`config.mk`:
```
export PLATFORM = asap7
export DESIGN_NAME = fetch_stage
export DESIGN_NICKNAME = d
export VERILOG_FILES = /design/src/rtl/mips_pkg.sv /design/src/rtl/next_pc.sv /design/src/rtl/fetch_stage.sv
export SDC_FILE = /design/constraint.sdc
export NUM_CORES = 1
export LEC_CHECK = 0
export ABC_AREA = 1
export BUFFER_PORTS_ARGS = -buffer_cell BUFx2_ASAP7_75t_R
export CAP_MARGIN = 20
export CORE_ASPECT_RATIO = 1.75
export CORE_MARGIN = 1.2
export CORE_UTILIZATION = 50
export CORNER = WC
export DETAILED_ROUTE_END_ITERATION = 8
export PLACE_DENSITY_LB_ADDON = 0.12
export SETUP_SLACK_MARGIN = 30.0
export SYNTH_ARGS = -nofsm -noshare
export SYNTH_HDL_FRONTEND = slang
export SYNTH_HIERARCHICAL = 1
export SYNTH_MINIMUM_KEEP_SIZE = 0
export SYNTH_SLANG_ARGS = --single-unit
```
`constraint.sdc`:
```
# times in ps, capacitances in fF
create_clock -name clk -period 880 [get_ports clk]
set_clock_uncertainty 10 [all_clocks]
set_input_delay 88 -clock clk [delete_from_list [all_inputs] [get_ports clk]]
set_output_delay 88 -clock clk [all_outputs]
set_load 5 [all_outputs]
```
`src/rtl/mips_pkg.sv`:
```
// Shared definitions for the MIPS fetch datapath.
//   NOP_INSTR   : encoding loaded into IF/ID for a bubble
//   PC_INC      : sequential PC increment
//   ifid_t      : IF/ID pipeline register contents
//   npc_sel_t   : next-PC source selected each cycle
//   sign_extend : 16-bit to 32-bit sign extension (signExtend)
//   shift_left2 : word-offset to byte-offset shift (shiftLeft2)
package mips_pkg;

  localparam logic [31:0] NOP_INSTR = 32'h0000_0000;
  localparam logic [31:0] PC_INC    = 32'd4;

  typedef struct packed {
    logic [31:0] instr;
    logic [31:0] pc4;
    logic        valid;
  } ifid_t;

  typedef enum logic [1:0] {
    NPC_SEQ,
    NPC_BRANCH,
    NPC_JUMP,
    NPC_HOLD
  } npc_sel_t;

  function automatic logic [31:0] sign_extend(input logic [15:0] imm);
    return {{16{imm[15]}}, imm};
  endfunction

  function automatic logic [31:0] shift_left2(input logic [31:0] val);
    return {val[29:0], 2'b00};
  endfunction

endpackage

```
`src/rtl/next_pc.sv`:
```
// Combinational next-PC calculation and source selection.
// Ports:
//   pc           in  current program counter
//   ifid_pc4     in  PC+4 of the instruction in ID (redirect base)
//   ifid_valid   in  ID holds a real instruction; redirects ignored otherwise
//   stall        in  hold PC
//   jump         in  J-type redirect requested by ID
//   jump_index   in  instruction[25:0] of the jump
//   branch_taken in  branch resolved taken in ID
//   branch_imm   in  raw 16-bit branch immediate
//   seq_pc       out pc + 4 (also the PC+4 captured into IF/ID)
//   npc          out selected next PC
//   sel          out which source was selected
module next_pc
  import mips_pkg::*;
(
  input  logic [31:0] pc,
  input  logic [31:0] ifid_pc4,
  input  logic        ifid_valid,
  input  logic        stall,
  input  logic        jump,
  input  logic [25:0] jump_index,
  input  logic        branch_taken,
  input  logic [15:0] branch_imm,
  output logic [31:0] seq_pc,
  output logic [31:0] npc,
  output npc_sel_t    sel
);

  logic [31:0] branch_target;
  logic [31:0] jump_target;

  assign seq_pc        = pc + PC_INC;
  assign branch_target = ifid_pc4 + shift_left2(sign_extend(branch_imm));
  assign jump_target   = {ifid_pc4[31:28], jump_index, 2'b00};

  always_comb begin
    sel = NPC_SEQ;
    npc = seq_pc;
    // Redirect bases are only meaningful when ID holds a real instruction.
    if (stall) begin
      sel = NPC_HOLD;
      npc = pc;
    end else if (jump && ifid_valid) begin
      sel = NPC_JUMP;
      npc = jump_target;
    end else if (branch_taken && ifid_valid) begin
      sel = NPC_BRANCH;
      npc = branch_target;
    end
  end

endmodule

```
`src/rtl/fetch_stage.sv`:
```
// Instruction-fetch stage: program counter, next-PC selection and the
// IF/ID pipeline register.
// Ports:
//   clk, rst_n   in  clock, synchronous active-low reset
//   stall        in  hold PC and IF/ID
//   flush        in  bubble IF/ID next edge
//   branch_taken in  branch redirect from ID, branch_imm its immediate
//   jump         in  jump redirect from ID, jump_index its target field
//   imem_addr    out address to instruction memory (= pc)
//   imem_instr   in  instruction at imem_addr (combinational read)
//   ifid_instr   out registered instruction to decode
//   ifid_pc4     out registered PC+4 of that instruction
//   ifid_valid   out IF/ID holds a real instruction
//   fetch_count  out instructions accepted into IF/ID (wraps)
module fetch_stage
  import mips_pkg::*;
#(
  parameter logic [31:0] RESET_PC = 32'h0000_0000,
  parameter int unsigned CNT_W    = 32
) (
  input  logic             clk,
  input  logic             rst_n,
  input  logic             stall,
  input  logic             flush,
  input  logic             branch_taken,
  input  logic [15:0]      branch_imm,
  input  logic             jump,
  input  logic [25:0]      jump_index,
  output logic [31:0]      imem_addr,
  input  logic [31:0]      imem_instr,
  output logic [31:0]      ifid_instr,
  output logic [31:0]      ifid_pc4,
  output logic             ifid_valid,
  output logic [CNT_W-1:0] fetch_count
);

  localparam logic [31:0] PcInit = RESET_PC & ~32'd3;
  localparam ifid_t IfidBubble = '{instr: NOP_INSTR, pc4: 32'h0, valid: 1'b0};

  logic [31:0]      pc_q, pc_d, seq_pc;
  ifid_t            ifid_q, ifid_d;
  logic [CNT_W-1:0] cnt_q, cnt_d;
  npc_sel_t         sel;
  logic             redirect;

  next_pc u_next_pc (
    .pc           (pc_q),
    .ifid_pc4     (ifid_q.pc4),
    .ifid_valid   (ifid_q.valid),
    .stall        (stall),
    .jump         (jump),
    .jump_index   (jump_index),
    .branch_taken (branch_taken),
    .branch_imm   (branch_imm),
    .seq_pc       (seq_pc),
    .npc          (pc_d),
    .sel          (sel)
  );

  // Only an accepted redirect squashes; ignored ones (stall, invalid ID) do not.
  assign redirect = (sel == NPC_JUMP) || (sel == NPC_BRANCH);

  always_comb begin
    ifid_d = ifid_q;
    cnt_d  = cnt_q;
    if (flush || redirect) begin
      ifid_d = IfidBubble;
    end else if (!stall) begin
      ifid_d = '{instr: imem_instr, pc4: seq_pc, valid: 1'b1};
      cnt_d  = cnt_q + {{(CNT_W-1){1'b0}}, 1'b1};
    end
  end

  always_ff @(posedge clk) begin
    if (!rst_n) begin
      pc_q   <= PcInit;
      ifid_q <= IfidBubble;
      cnt_q  <= '0;
    end else begin
      pc_q   <= pc_d;
      ifid_q <= ifid_d;
      cnt_q  <= cnt_d;
    end
  end

  assign imem_addr   = pc_q;
  assign ifid_instr  = ifid_q.instr;
  assign ifid_pc4    = ifid_q.pc4;
  assign ifid_valid  = ifid_q.valid;
  assign fetch_count = cnt_q;

endmodule
```
==> results.yml, run 1 <==
status:
  status: "completed"
sta:
  finalHoldViolations: 0
  finalCritPeriodShare_pct: 71.09
  fin_ws_ps: 254.4
  timing.fmax_ghz: 1.598
  setup-violations-final: 0
  worst_slew_pin_slew_ps: 258.6
  slew_headroom_pct: 19.20
  rsz0062_at_grt: "no"
  slew_viol_final: 0
  finalCriticalPeriod_ps: 625.6
  finalSetupTns_ps: 0
floorplanning:
  die-area_um2: 395.3
  num_io_pins: 209
  rows: 84
  die_h_um: 25.42
  coreArea_um2: 296.4
  die_x_um: 15.55
  start_util_pct: 51.07
route:
  ant_nets: 0
  drt_iter0_drc: 175
  wl_m2_mm: 1.220
  wl_per_cell_um: 2.080
  drc_errors: 0
  routed-wl-m3_mm: 1.880
  wl_m4_um: 349
  vias: 11049
  first_pass_iters: 4
  wirelength_mm: 3.583
  routed_via_density: 6.413
run:
  cap_violations: 0
layout:
  fin_cells: 1723
  fin_nets: 1623
  multi_input_area_um2: 98.84
  fin_area_um2: 177.2
  drive_gt1_share_pct: 35.24
  fillers: 1730
  antenna_cells: 0
  syn2layout_area_growth_pct: 17.10
  register_area_um2: 37.62
synth:
  synth_seq_cells: 129
  syn_area_um2: 151.4
  ys_warn_count: 33
  syn_inst: 1359
  synth_cell_type_count: 41
  synth-seq-area-share_pct: 24.85
  syn-mean-instance-area_um2: 0.1114
  netlist.area_leader.share_pct: 24.85
  synthArstFlopShare_pct: 0
  synth.area.top_cells: "DFFHQNx1, NOR2x1, AND2x2, AOI21x1, OAI21x1"
  synthFlopType: "DFFHQNx1"
  syn_nets: 1440
  synth.largest_area_cell: "DFFHQNx1"
worst_setup_path:
  arrival_ps: 706
  crit_path_end_kind: "flip-flop"
  crit_buf_inv: 3
  crit_path_max_incr_delay_ps: 83
  slowest_stage: "DFFHQNx1"
  worstSetupPathType: "flip-flop to flip-flop"
  worstPathRequired_ps: 960
  critPathTopFamily: "simple AND/OR/NAND/NOR gates"
  path_cells: "INVx1, NAND2x1, INVx1, FAx1, INVx1, NAND2x1, AOI21x1, AOI21x1, NOR2x1, NOR2x1, OAI21x1, XNOR2x1, AO21x1, AOI21x1, AND2x2"
  start_kind: "flip-flop"
  worstPathMaxFanout: 4
clocking:
  post-cts-setup-buffers: 0
  clock_latency_ps: 118
  cts_sinks: 129
  cts.path.max_buffers: 2
  cts.clk_slew.worst_paths_ps: 20
  hold_buffers: 0
  cts_resized: 0
  cts_tree: "built"
  cts.htree.levels: 4
  root_buffer: "BUFx8"
  cts_buffers: 17
power:
  power-per-cell-area_nw_per_um2: 2371
  leakagePower_nw: 2330
  max-vdd-ir-drop_v: 0.001324
global_route:
  track_usage_pct: 11.12
  overflow: 0
  grt_max_degree: 70
  grt_first_pass_wirelength_mm: 5.533
  first_global_vias: 10742
place:
  place_inst: 1691
  dp_slack_ps: 214.7
  port_buffers: 208
  placed_area_um2: 167.9
  hpwlAfterDp_mm: 2.895
  place.gp.congestion: 0.6303
min_path:
  hp-class: "primary input to flip-flop"
cell usage in the layout (no fill, tap or decap), types with 3 or more instances in the layout:
| cell | count |
|---|---|
| AND2x2 | 144 |
| AND3x1 | 19 |
| AND4x1 | 6 |
| AO21x1 | 99 |
| AOI211x1 | 4 |
| AOI21x1 | 101 |
| AOI22x1 | 6 |
| BUFx16f | 16 |
| BUFx2 | 214 |
| CKINVDCx5p33 | 3 |
| CKINVDCx6p67 | 3 |
| DFFHQNx1 | 129 |
| INVx1 | 228 |
| INVx2 | 9 |
| INVx5 | 3 |
| NAND2x1 | 107 |
| NAND2x2 | 10 |
| NAND3x1 | 15 |
| NAND3x2 | 4 |
| NOR2x1 | 176 |
| NOR2x2 | 14 |
| NOR3x1 | 9 |
| OA211x2 | 3 |
| OA21x2 | 29 |
| OA22x2 | 6 |
| OAI21x1 | 91 |
| OR2x2 | 7 |
| OR3x1 | 8 |
| XNOR2x1 | 3 |
| XNOR2x2 | 14 |
| XOR2x2 | 51 |
area by class of cell:
type | count | area share (%)
multi-input combinational | 938 | 55.77
sequential | 129 | 21.22
timing repair buffer | 217 | 8.967
inverter | 239 | 6.014
clock buffer | 19 | 3.488
tap | 168 | 2.764
clock inverter | 13 | 1.777
synth_stat cells, types with 15 or more instances:
cell type  number
OAI21x1        91
NAND2x1       107
AND3x1         19
NOR2x1        176
XOR2x2         51
INVx1         232
AO21x1         99
BUFx2          42
OA21x2         29
DFFHQNx1      129
NAND3x1        15
AND2x2        144
AOI21x1       101
stage by stage:
step	utilization [%]	total power, mW	hold WS (ps)
2_1_floorplan	-	0.2036	72.41
3_3_place_gp	56.65	0.2168	75.69
3_5_place_dp	56.65	0.2171	76.29
4_1_cts	59.80	0.4232	14.56
5_1_grt	59.80	0.4310	13.60
6_report	59.80	0.4202	18.90
state kept, by name (all words and copies together), names as in the netlist:
name / cells
fetch_count: 32
ifid_instr: 32
ifid_valid: 1
imem_addr: 32
ifid_pc4: 32
tightest hold or removal path, stage by stage:
cell and delay (ps):
BUFx2 23, AO21x1 27, AND2x2 28
power breakdown:
group / switching, mW / internal, mW / total [mW]
registers: 0.00136 / 0.141 / 0.143
clock network: 0.0785 / 0.129 / 0.207
logic: 0.0399 / 0.0282 / 0.0699
total: 0.120 / 0.298 / 0.420
logic make-up (layout without fill, tap and decap cells):
| kind of cell | after synthesis | count (layout) | share of synthesized area (%) |
|---|---|---|---|
| AOI/OAI and AO/OA | 343 | 343 | 24.64 |
| xor gates and xnor gates | 68 | 68 | 7.234 |
| adders and majority gates | 3 | 3 | 0.3083 |
| buffers and inverters | 292 | 488 | 9.845 |
| DFF | 129 | 129 | 24.85 |
| and+or+nand+nor | 524 | 524 | 33.12 |
path summary, 6_finish.rpt:
check	startpoint	to	slack, ps	cells after the start
max	ifid_pc4[2]$_SDFFE_PP0N_	imem_addr[20]$_SDFF_PN0_	254	15
min	imem_instr[13]	ifid_instr[13]$_SDFFE_PP0N_	19	3
max reg2reg	ifid_pc4[2]$_SDFFE_PP0N_	imem_addr[20]$_SDFF_PN0_	254	15
min reg2reg	fetch_count[17]$_SDFFE_PN0P_	fetch_count[17]$_SDFFE_PN0P_	77	1
routing by layer:
metal / global-route usage, % / vias up
M1: - / 4593
M2: 20.93 / 5835
M3: 24.62 / 503
M4: 4.936 / 116
M5: 3.273 / 2
M6: 0 / 0
M7: 0 / -
No activity file was read; power rests on OpenSTA's default activity.
==> inputs of run 2 (changes only) <==
--- a/config.mk
+++ b/config.mk
@@ -5,7 +5,7 @@
 export SDC_FILE = /design/constraint.sdc
 export NUM_CORES = 1
 export LEC_CHECK = 0
-export ABC_AREA = 1
+export ABC_AREA = 0
 export BUFFER_PORTS_ARGS = -buffer_cell BUFx2_ASAP7_75t_R
 export CAP_MARGIN = 20
 export CORE_ASPECT_RATIO = 1.75
==> constraint.sdc (replaced) <==
# times in ps, capacitances in fF
create_clock -name clk -period 510 [get_ports clk]
set_clock_uncertainty 10 [all_clocks]
set_input_delay 51 -clock clk [delete_from_list [all_inputs] [get_ports clk]]
set_output_delay 51 -clock clk [all_outputs]
set_load 5 [all_outputs]
==> results.yml, run 2 <==
power:
  p_switching_mw: 0.1938
  total_power_mw: 0.7406
  leakagePower_nw: 2567
  max-vdd-ir-drop_v: 0.002549
  p_seq_share_pct: 33.6
  p_int_mw: 0.5442
  clkPwrFrac_pct: 46.9
  combPwrFrac_pct: 19.5
  switching_share_pct: 26.16
  power-per-cell-area_nw_per_um2: 4387
worst_setup_path:
  crit_path_max_incr_delay_ps: 83
  crit_start: "ifid_pc4[2]$_SDFFE_PP0N_"
  path_common_cell: "BUFx3"
  worstPathRequired_ps: 602
  critPathTopFamily: "compound AO/OA/AOI/OAI gates"
  worstSetupPathType: "flip-flop to flip-flop"
  r2r_start: "ifid_pc4[2]$_SDFFE_PP0N_"
  worstPathMaxFanout: 3
  crit_buf_inv: 5
  start_kind: "flip-flop"
  slowest_stage: "DFFHQNx1"
  path_cells: "INVx3, AND2x4, FAx1, INVx1, AO221x1, AO32x1, BUFx2, BUFx3, BUFx3, XOR2x2, OA211x2, OR3x1, OA21x2, AND2x2"
  crit_path_end_kind: "flip-flop"
  arrival_ps: 685
clocking:
  cts_tree: "built"
  cts_sinks: 129
  cts.path.max_buffers: 2
  cts_buffers: 17
  cts.clk_slew.worst_paths_ps: 19
  clock_latency_ps: 114
  cts.htree.levels: 4
  root_buffer: "BUFx8"
status:
  status: "finished with violations"
  violations: "setup timing"
route:
  drt_iter0_drc: 271
  routed_via_density: 6.944
  wl_per_cell_um: 2.261
  drc_errors: 0
  first_pass_iters: 4
  ant_nets: 0
  wirelength_mm: 3.590
  vias: 11027
sta:
  timing.fmax_ghz: 1.687
  finalCriticalPeriod_ps: 592.9
  rsz0062_at_grt: "yes"
  fin_ws_ps: -82.85
  finalCritPeriodShare_pct: 116.2
  finalSetupTns_ps: -1345
  slew_headroom_pct: 36.65
  worst_slew_pin_slew_ps: 202.7
  holdWs_ps: 5.749
  finalHoldViolations: 0
  slew_viol_final: 0
  setup-violations-final: 29
floorplanning:
  die-area_um2: 354.7
  num_io_pins: 209
  die_h_um: 24.03
  coreArea_um2: 262.6
  die_x_um: 14.76
  start_util_pct: 50.91
  rows: 79
layout:
  drive_gt1_share_pct: 63.29
  final_cell_mix: "BUFx2, DFFHQNx1, INVx1"
  antenna_cells: 0
  fin_cells: 1588
  syn2layout_area_growth_pct: 26.25
  final_common_cell: "BUFx2"
  fin_nets: 1498
synth:
  syn_nets: 1217
  syn_inst: 1136
  synth_cell_type_count: 41
  syn_area_um2: 133.7
  synth_seq_cells: 129
  ys_top_cells_by_count: "INVx1, BUFx2, DFFHQNx1"
  synthFlopType: "DFFHQNx1"
  ys_warn_count: 33
  synthArstFlopShare_pct: 0
  yosysMostFrequentCell: "INVx1"
  synth-seq-area-share_pct: 28.14
  syn-mean-instance-area_um2: 0.1177
  synth.area.top_cells: "DFFHQNx1, OA211x2, BUFx2, XOR2x2, OR2x2"
  netlist.area_leader.share_pct: 28.14
  synth.largest_area_cell: "DFFHQNx1"
place:
  place_inst: 1525
  hpwlAfterDp_mm: 2.737
  dp_slack_ps: -79.32
  place.gp.congestion: 0.5791
  port_buffers: 208
run:
  cap_violations: 0
global_route:
  track_usage_pct: 12.13
  first_global_vias: 10270
  overflow: 0
  grt_first_pass_wirelength_mm: 5.391
  grt_max_degree: 82
min_path:
  hp-start: "imem_instr[29]"
  hp-class: "primary input to flip-flop"
-- run 2: routing by layer --
metal / wire, um / vias to the layer above / track usage (%)
M4: 316 / 119 / 3.904
M7: 0 / - / 0
M1: - / 4350 / -
M3: 1916 / 601 / 27.27
M2: 1211 / 5957 / 23.32
M6: 0 / 0 / 0
M5: 146 / 0 / 4.012
-- run 2: final cells by class --
cell class | instances | area, um^2
clock buffer | 21 | 6.459
clock inverter | 11 | 1.502
fill | 1529 | 93.82
inverter | 141 | 6.751
multi-input combinational | 717 | 79.91
sequential | 129 | 37.62
tap | 158 | 4.607
timing repair buffer | 411 | 31.94
-- run 2: stage by stage --
step	area (um^2)	utilization, %
floorplan	136.4	-
global placement	156.8	59.69
detailed placement	156.8	59.69
CTS	167.7	63.84
global route	168.8	64.27
finish	168.8	64.27
-- run 2: repair_timing --
action | 4_1_cts | 5_1_grt
hold buffers | 3 | 4
setup endpoints to repair | 61 | 68
setup buffers | 18 | 6
pin swaps | 46 | 38
hold endpoints to repair | 13 | 4
gates resized for setup | 38 | 15
gates cloned | 1 | 0
-- run 2: worst paths after layout --
path / cells after the start / endpoint / slack (ps)
max: 14 / imem_addr[8]$_SDFF_PN0_ / -83
min: 3 / ifid_instr[29]$_SDFFE_PP0N_ / 6
max reg2reg: 14 / imem_addr[8]$_SDFF_PN0_ / -83
min reg2reg: 1 / fetch_count[11]$_SDFFE_PN0P_ / 84
-- run 2: power groups by stage --
stage	clock network (mW)	registers, mW	logic [mW]
final	0.347	0.249	0.145
after detailed placement	0	0.256	0.142
after floorplan	0	0.256	0.108
after global routing	0.361	0.249	0.150
after CTS	0.351	0.249	0.144
after global placement	0	0.256	0.141
-- run 2: tightest hold or removal path, delay by kind of cell --
family / cells / cell delay [ps]
AOI/OAI and AO/OA: 1 / 32
buffers and inverters: 1 / 18
and+or+nand+nor: 1 / 23
-- run 2: logic make-up after synthesis --
kind of cell | Yosys count | share of synthesized area [%]
AO/OA/AOI/OAI | 253 | 22.28
AND/OR/NAND/NOR | 368 | 25.30
buffers and inverters | 290 | 12.93
flip-flops | 129 | 28.14
adder cells (fa/ha/maj) | 10 | 1.036
XOR/XNOR | 86 | 10.32
==> inputs of run 3 (changes only) <==
==> constraint.sdc (replaced) <==
# times in ps, capacitances in fF
create_clock -name clk -period 620 [get_ports clk]
set_clock_uncertainty 10 [all_clocks]
set_input_delay 62 -clock clk [delete_from_list [all_inputs] [get_ports clk]]
set_output_delay 62 -clock clk [all_outputs]
set_load 5 [all_outputs]
==> results.yml, run 3 (synthesis results as in run 2) <==
worst_setup_path:
  start_kind: "flip-flop"
  worstPathRequired_ps: 712
  worstSetupPathType: "flip-flop to flip-flop"
  crit_path_end_kind: "flip-flop"
  crit_path_max_incr_delay_ps: 83
  slowest_stage: "DFFHQNx1"
  reg2reg_to: "imem_addr[24]$_SDFF_PN0_"
  arrival_ps: 681
  r2r_start: "ifid_pc4[2]$_SDFFE_PP0N_"
  crit_end: "imem_addr[24]$_SDFF_PN0_"
  worstPathMaxFanout: 5
  worst-r2r-cell-count: 12
  r2r_slack_ps: 31
  path_common_cell: "AO221x1"
  path_cells: "INVx3, AND2x4, FAx1, INVx1, AO221x1, AO32x1, AO221x1, AO31x2, AO221x1, OA211x2, AO221x1, AND2x2"
  crit_start: "ifid_pc4[2]$_SDFFE_PP0N_"
layout:
  fin_cells: 1433
  fin_nets: 1344
  final_common_cell: "BUFx2"
  antenna_cells: 0
  drive_gt1_share_pct: 56.63
  final_cell_mix: "BUFx2, INVx1, DFFHQNx1"
  syn2layout_area_growth_pct: 16.44
  fillers: 1509
floorplanning:
  die_h_um: 24.03
  rows: 79
  num_io_pins: 209
  die_x_um: 14.76
  coreArea_um2: 262.6
  die-area_um2: 354.7
  start_util_pct: 50.91
route:
  vias: 10518
  wl_per_cell_um: 2.315
  wl_m4_um: 300
  routed-wl-m3_mm: 1.710
  routed_via_density: 7.340
  first_pass_iters: 4
  ant_nets: 0
  drc_errors: 0
  drt_iter0_drc: 234
  wirelength_mm: 3.318
  wl_m2_mm: 1.163
place:
  dp_slack_ps: 12.66
  hpwlAfterDp_mm: 2.449
  place_inst: 1391
  place.gp.congestion: 0.5736
  port_buffers: 208
sta:
  worst_slew_pin_slew_ps: 205.8
  fin_ws_ps: 31.37
  finalCriticalPeriod_ps: 588.6
  finalCritPeriodShare_pct: 94.94
  finalSetupTns_ps: 0
  slew_viol_final: 0
  setup-violations-final: 0
  slew_headroom_pct: 35.70
  rsz0062_at_grt: "yes"
  timing.fmax_ghz: 1.699
  finalHoldViolations: 0
power:
  total_power_mw: 0.6417
  power-per-cell-area_nw_per_um2: 4122
  leakagePower_nw: 2210
  max-vdd-ir-drop_v: 0.002025
clocking:
  cts_buffers: 17
  root_buffer: "BUFx8"
  hold_buffers: 0
  cts.clk_slew.worst_paths_ps: 19
  clock_latency_ps: 114
  cts_tree: "built"
  cts_sinks: 129
  cts.path.max_buffers: 2
  cts.htree.levels: 4
global_route:
  grt_first_pass_wirelength_mm: 4.986
  grt_max_degree: 100
  track_usage_pct: 11.10
  overflow: 0
  first_global_vias: 9434
run:
  cap_violations: 0
status:
  status: "completed"
min_path:
  hp-class: "primary input to flip-flop"
[run 3: worst min path at each step]
stage                                      start                           end  slack, ps  cells past startpoint
floorplan           fetch_count[11]$_SDFFE_PN0P_  fetch_count[11]$_SDFFE_PN0P_         75                      1
global placement    fetch_count[11]$_SDFFE_PN0P_  fetch_count[11]$_SDFFE_PN0P_         78                      1
detailed placement  fetch_count[11]$_SDFFE_PN0P_  fetch_count[11]$_SDFFE_PN0P_         80                      1
CTS                               jump_index[14]      imem_addr[16]$_SDFF_PN0_          5                      4
global route                      jump_index[14]      imem_addr[16]$_SDFF_PN0_          6                      4
finish                            jump_index[14]      imem_addr[16]$_SDFF_PN0_          8                      4
[run 3: timing repair]
action | 4_1_cts | 5_1_grt
endpoints found under the setup margin | 4 | 15
hold endpoints to repair | 0 | 0
setup buffers | 6 | 5
gates resized for setup | 0 | 7
pin swaps | 7 | 11
[run 3: per-layer routing]
layer	track usage, %	vias up	share of wire (%)
M1	-	4041	-
M7	0	-	0
M3	23.86	621	52
M2	22.13	5731	35
M6	0	0	0
M5	4.091	0	4.3
M4	3.802	125	9.0
[run 3: cell type report]
cell class / count / area [um^2] / share of cell area [%]
tap: 158 / 4.607 / 2.959
inverter: 141 / 6.342 / 4.074
multi-input combinational: 717 / 79.20 / 50.87
timing repair buffer: 257 / 18.92 / 12.16
sequential: 129 / 37.62 / 24.16
clock inverter: 4 / 0.6124 / 0.3933
clock buffer: 27 / 8.384 / 5.385
[run 3: critical path, delay by kind of cell (launching register included)]
family | cells | cell delay (ps)
DFF | 1 | 83
and+or+nand+nor | 2 | 60
buffers and inverters | 2 | 36
adders and majority gates | 1 | 37
AOI/OAI and AO/OA | 7 | 349
[run 3: metrics by stage]
step / hold slack, ps / area [um^2] / utilization (%)
after floorplan: 74.95 / 134.3 / -
after global placement: 78.40 / 145.6 / 55.44
after detailed placement: 80.06 / 145.6 / 55.44
after CTS: 5.190 / 155.0 / 59.03
after global routing: 6.474 / 155.7 / 59.28
final: 7.797 / 155.7 / 59.28
[run 3: report_power, final]
part           switching, mW  internal, mW  total, mW
sequential           0.00159         0.203      0.205
clock                 0.0965         0.233      0.329
combinational         0.0531        0.0529      0.108
total                  0.151         0.488      0.642
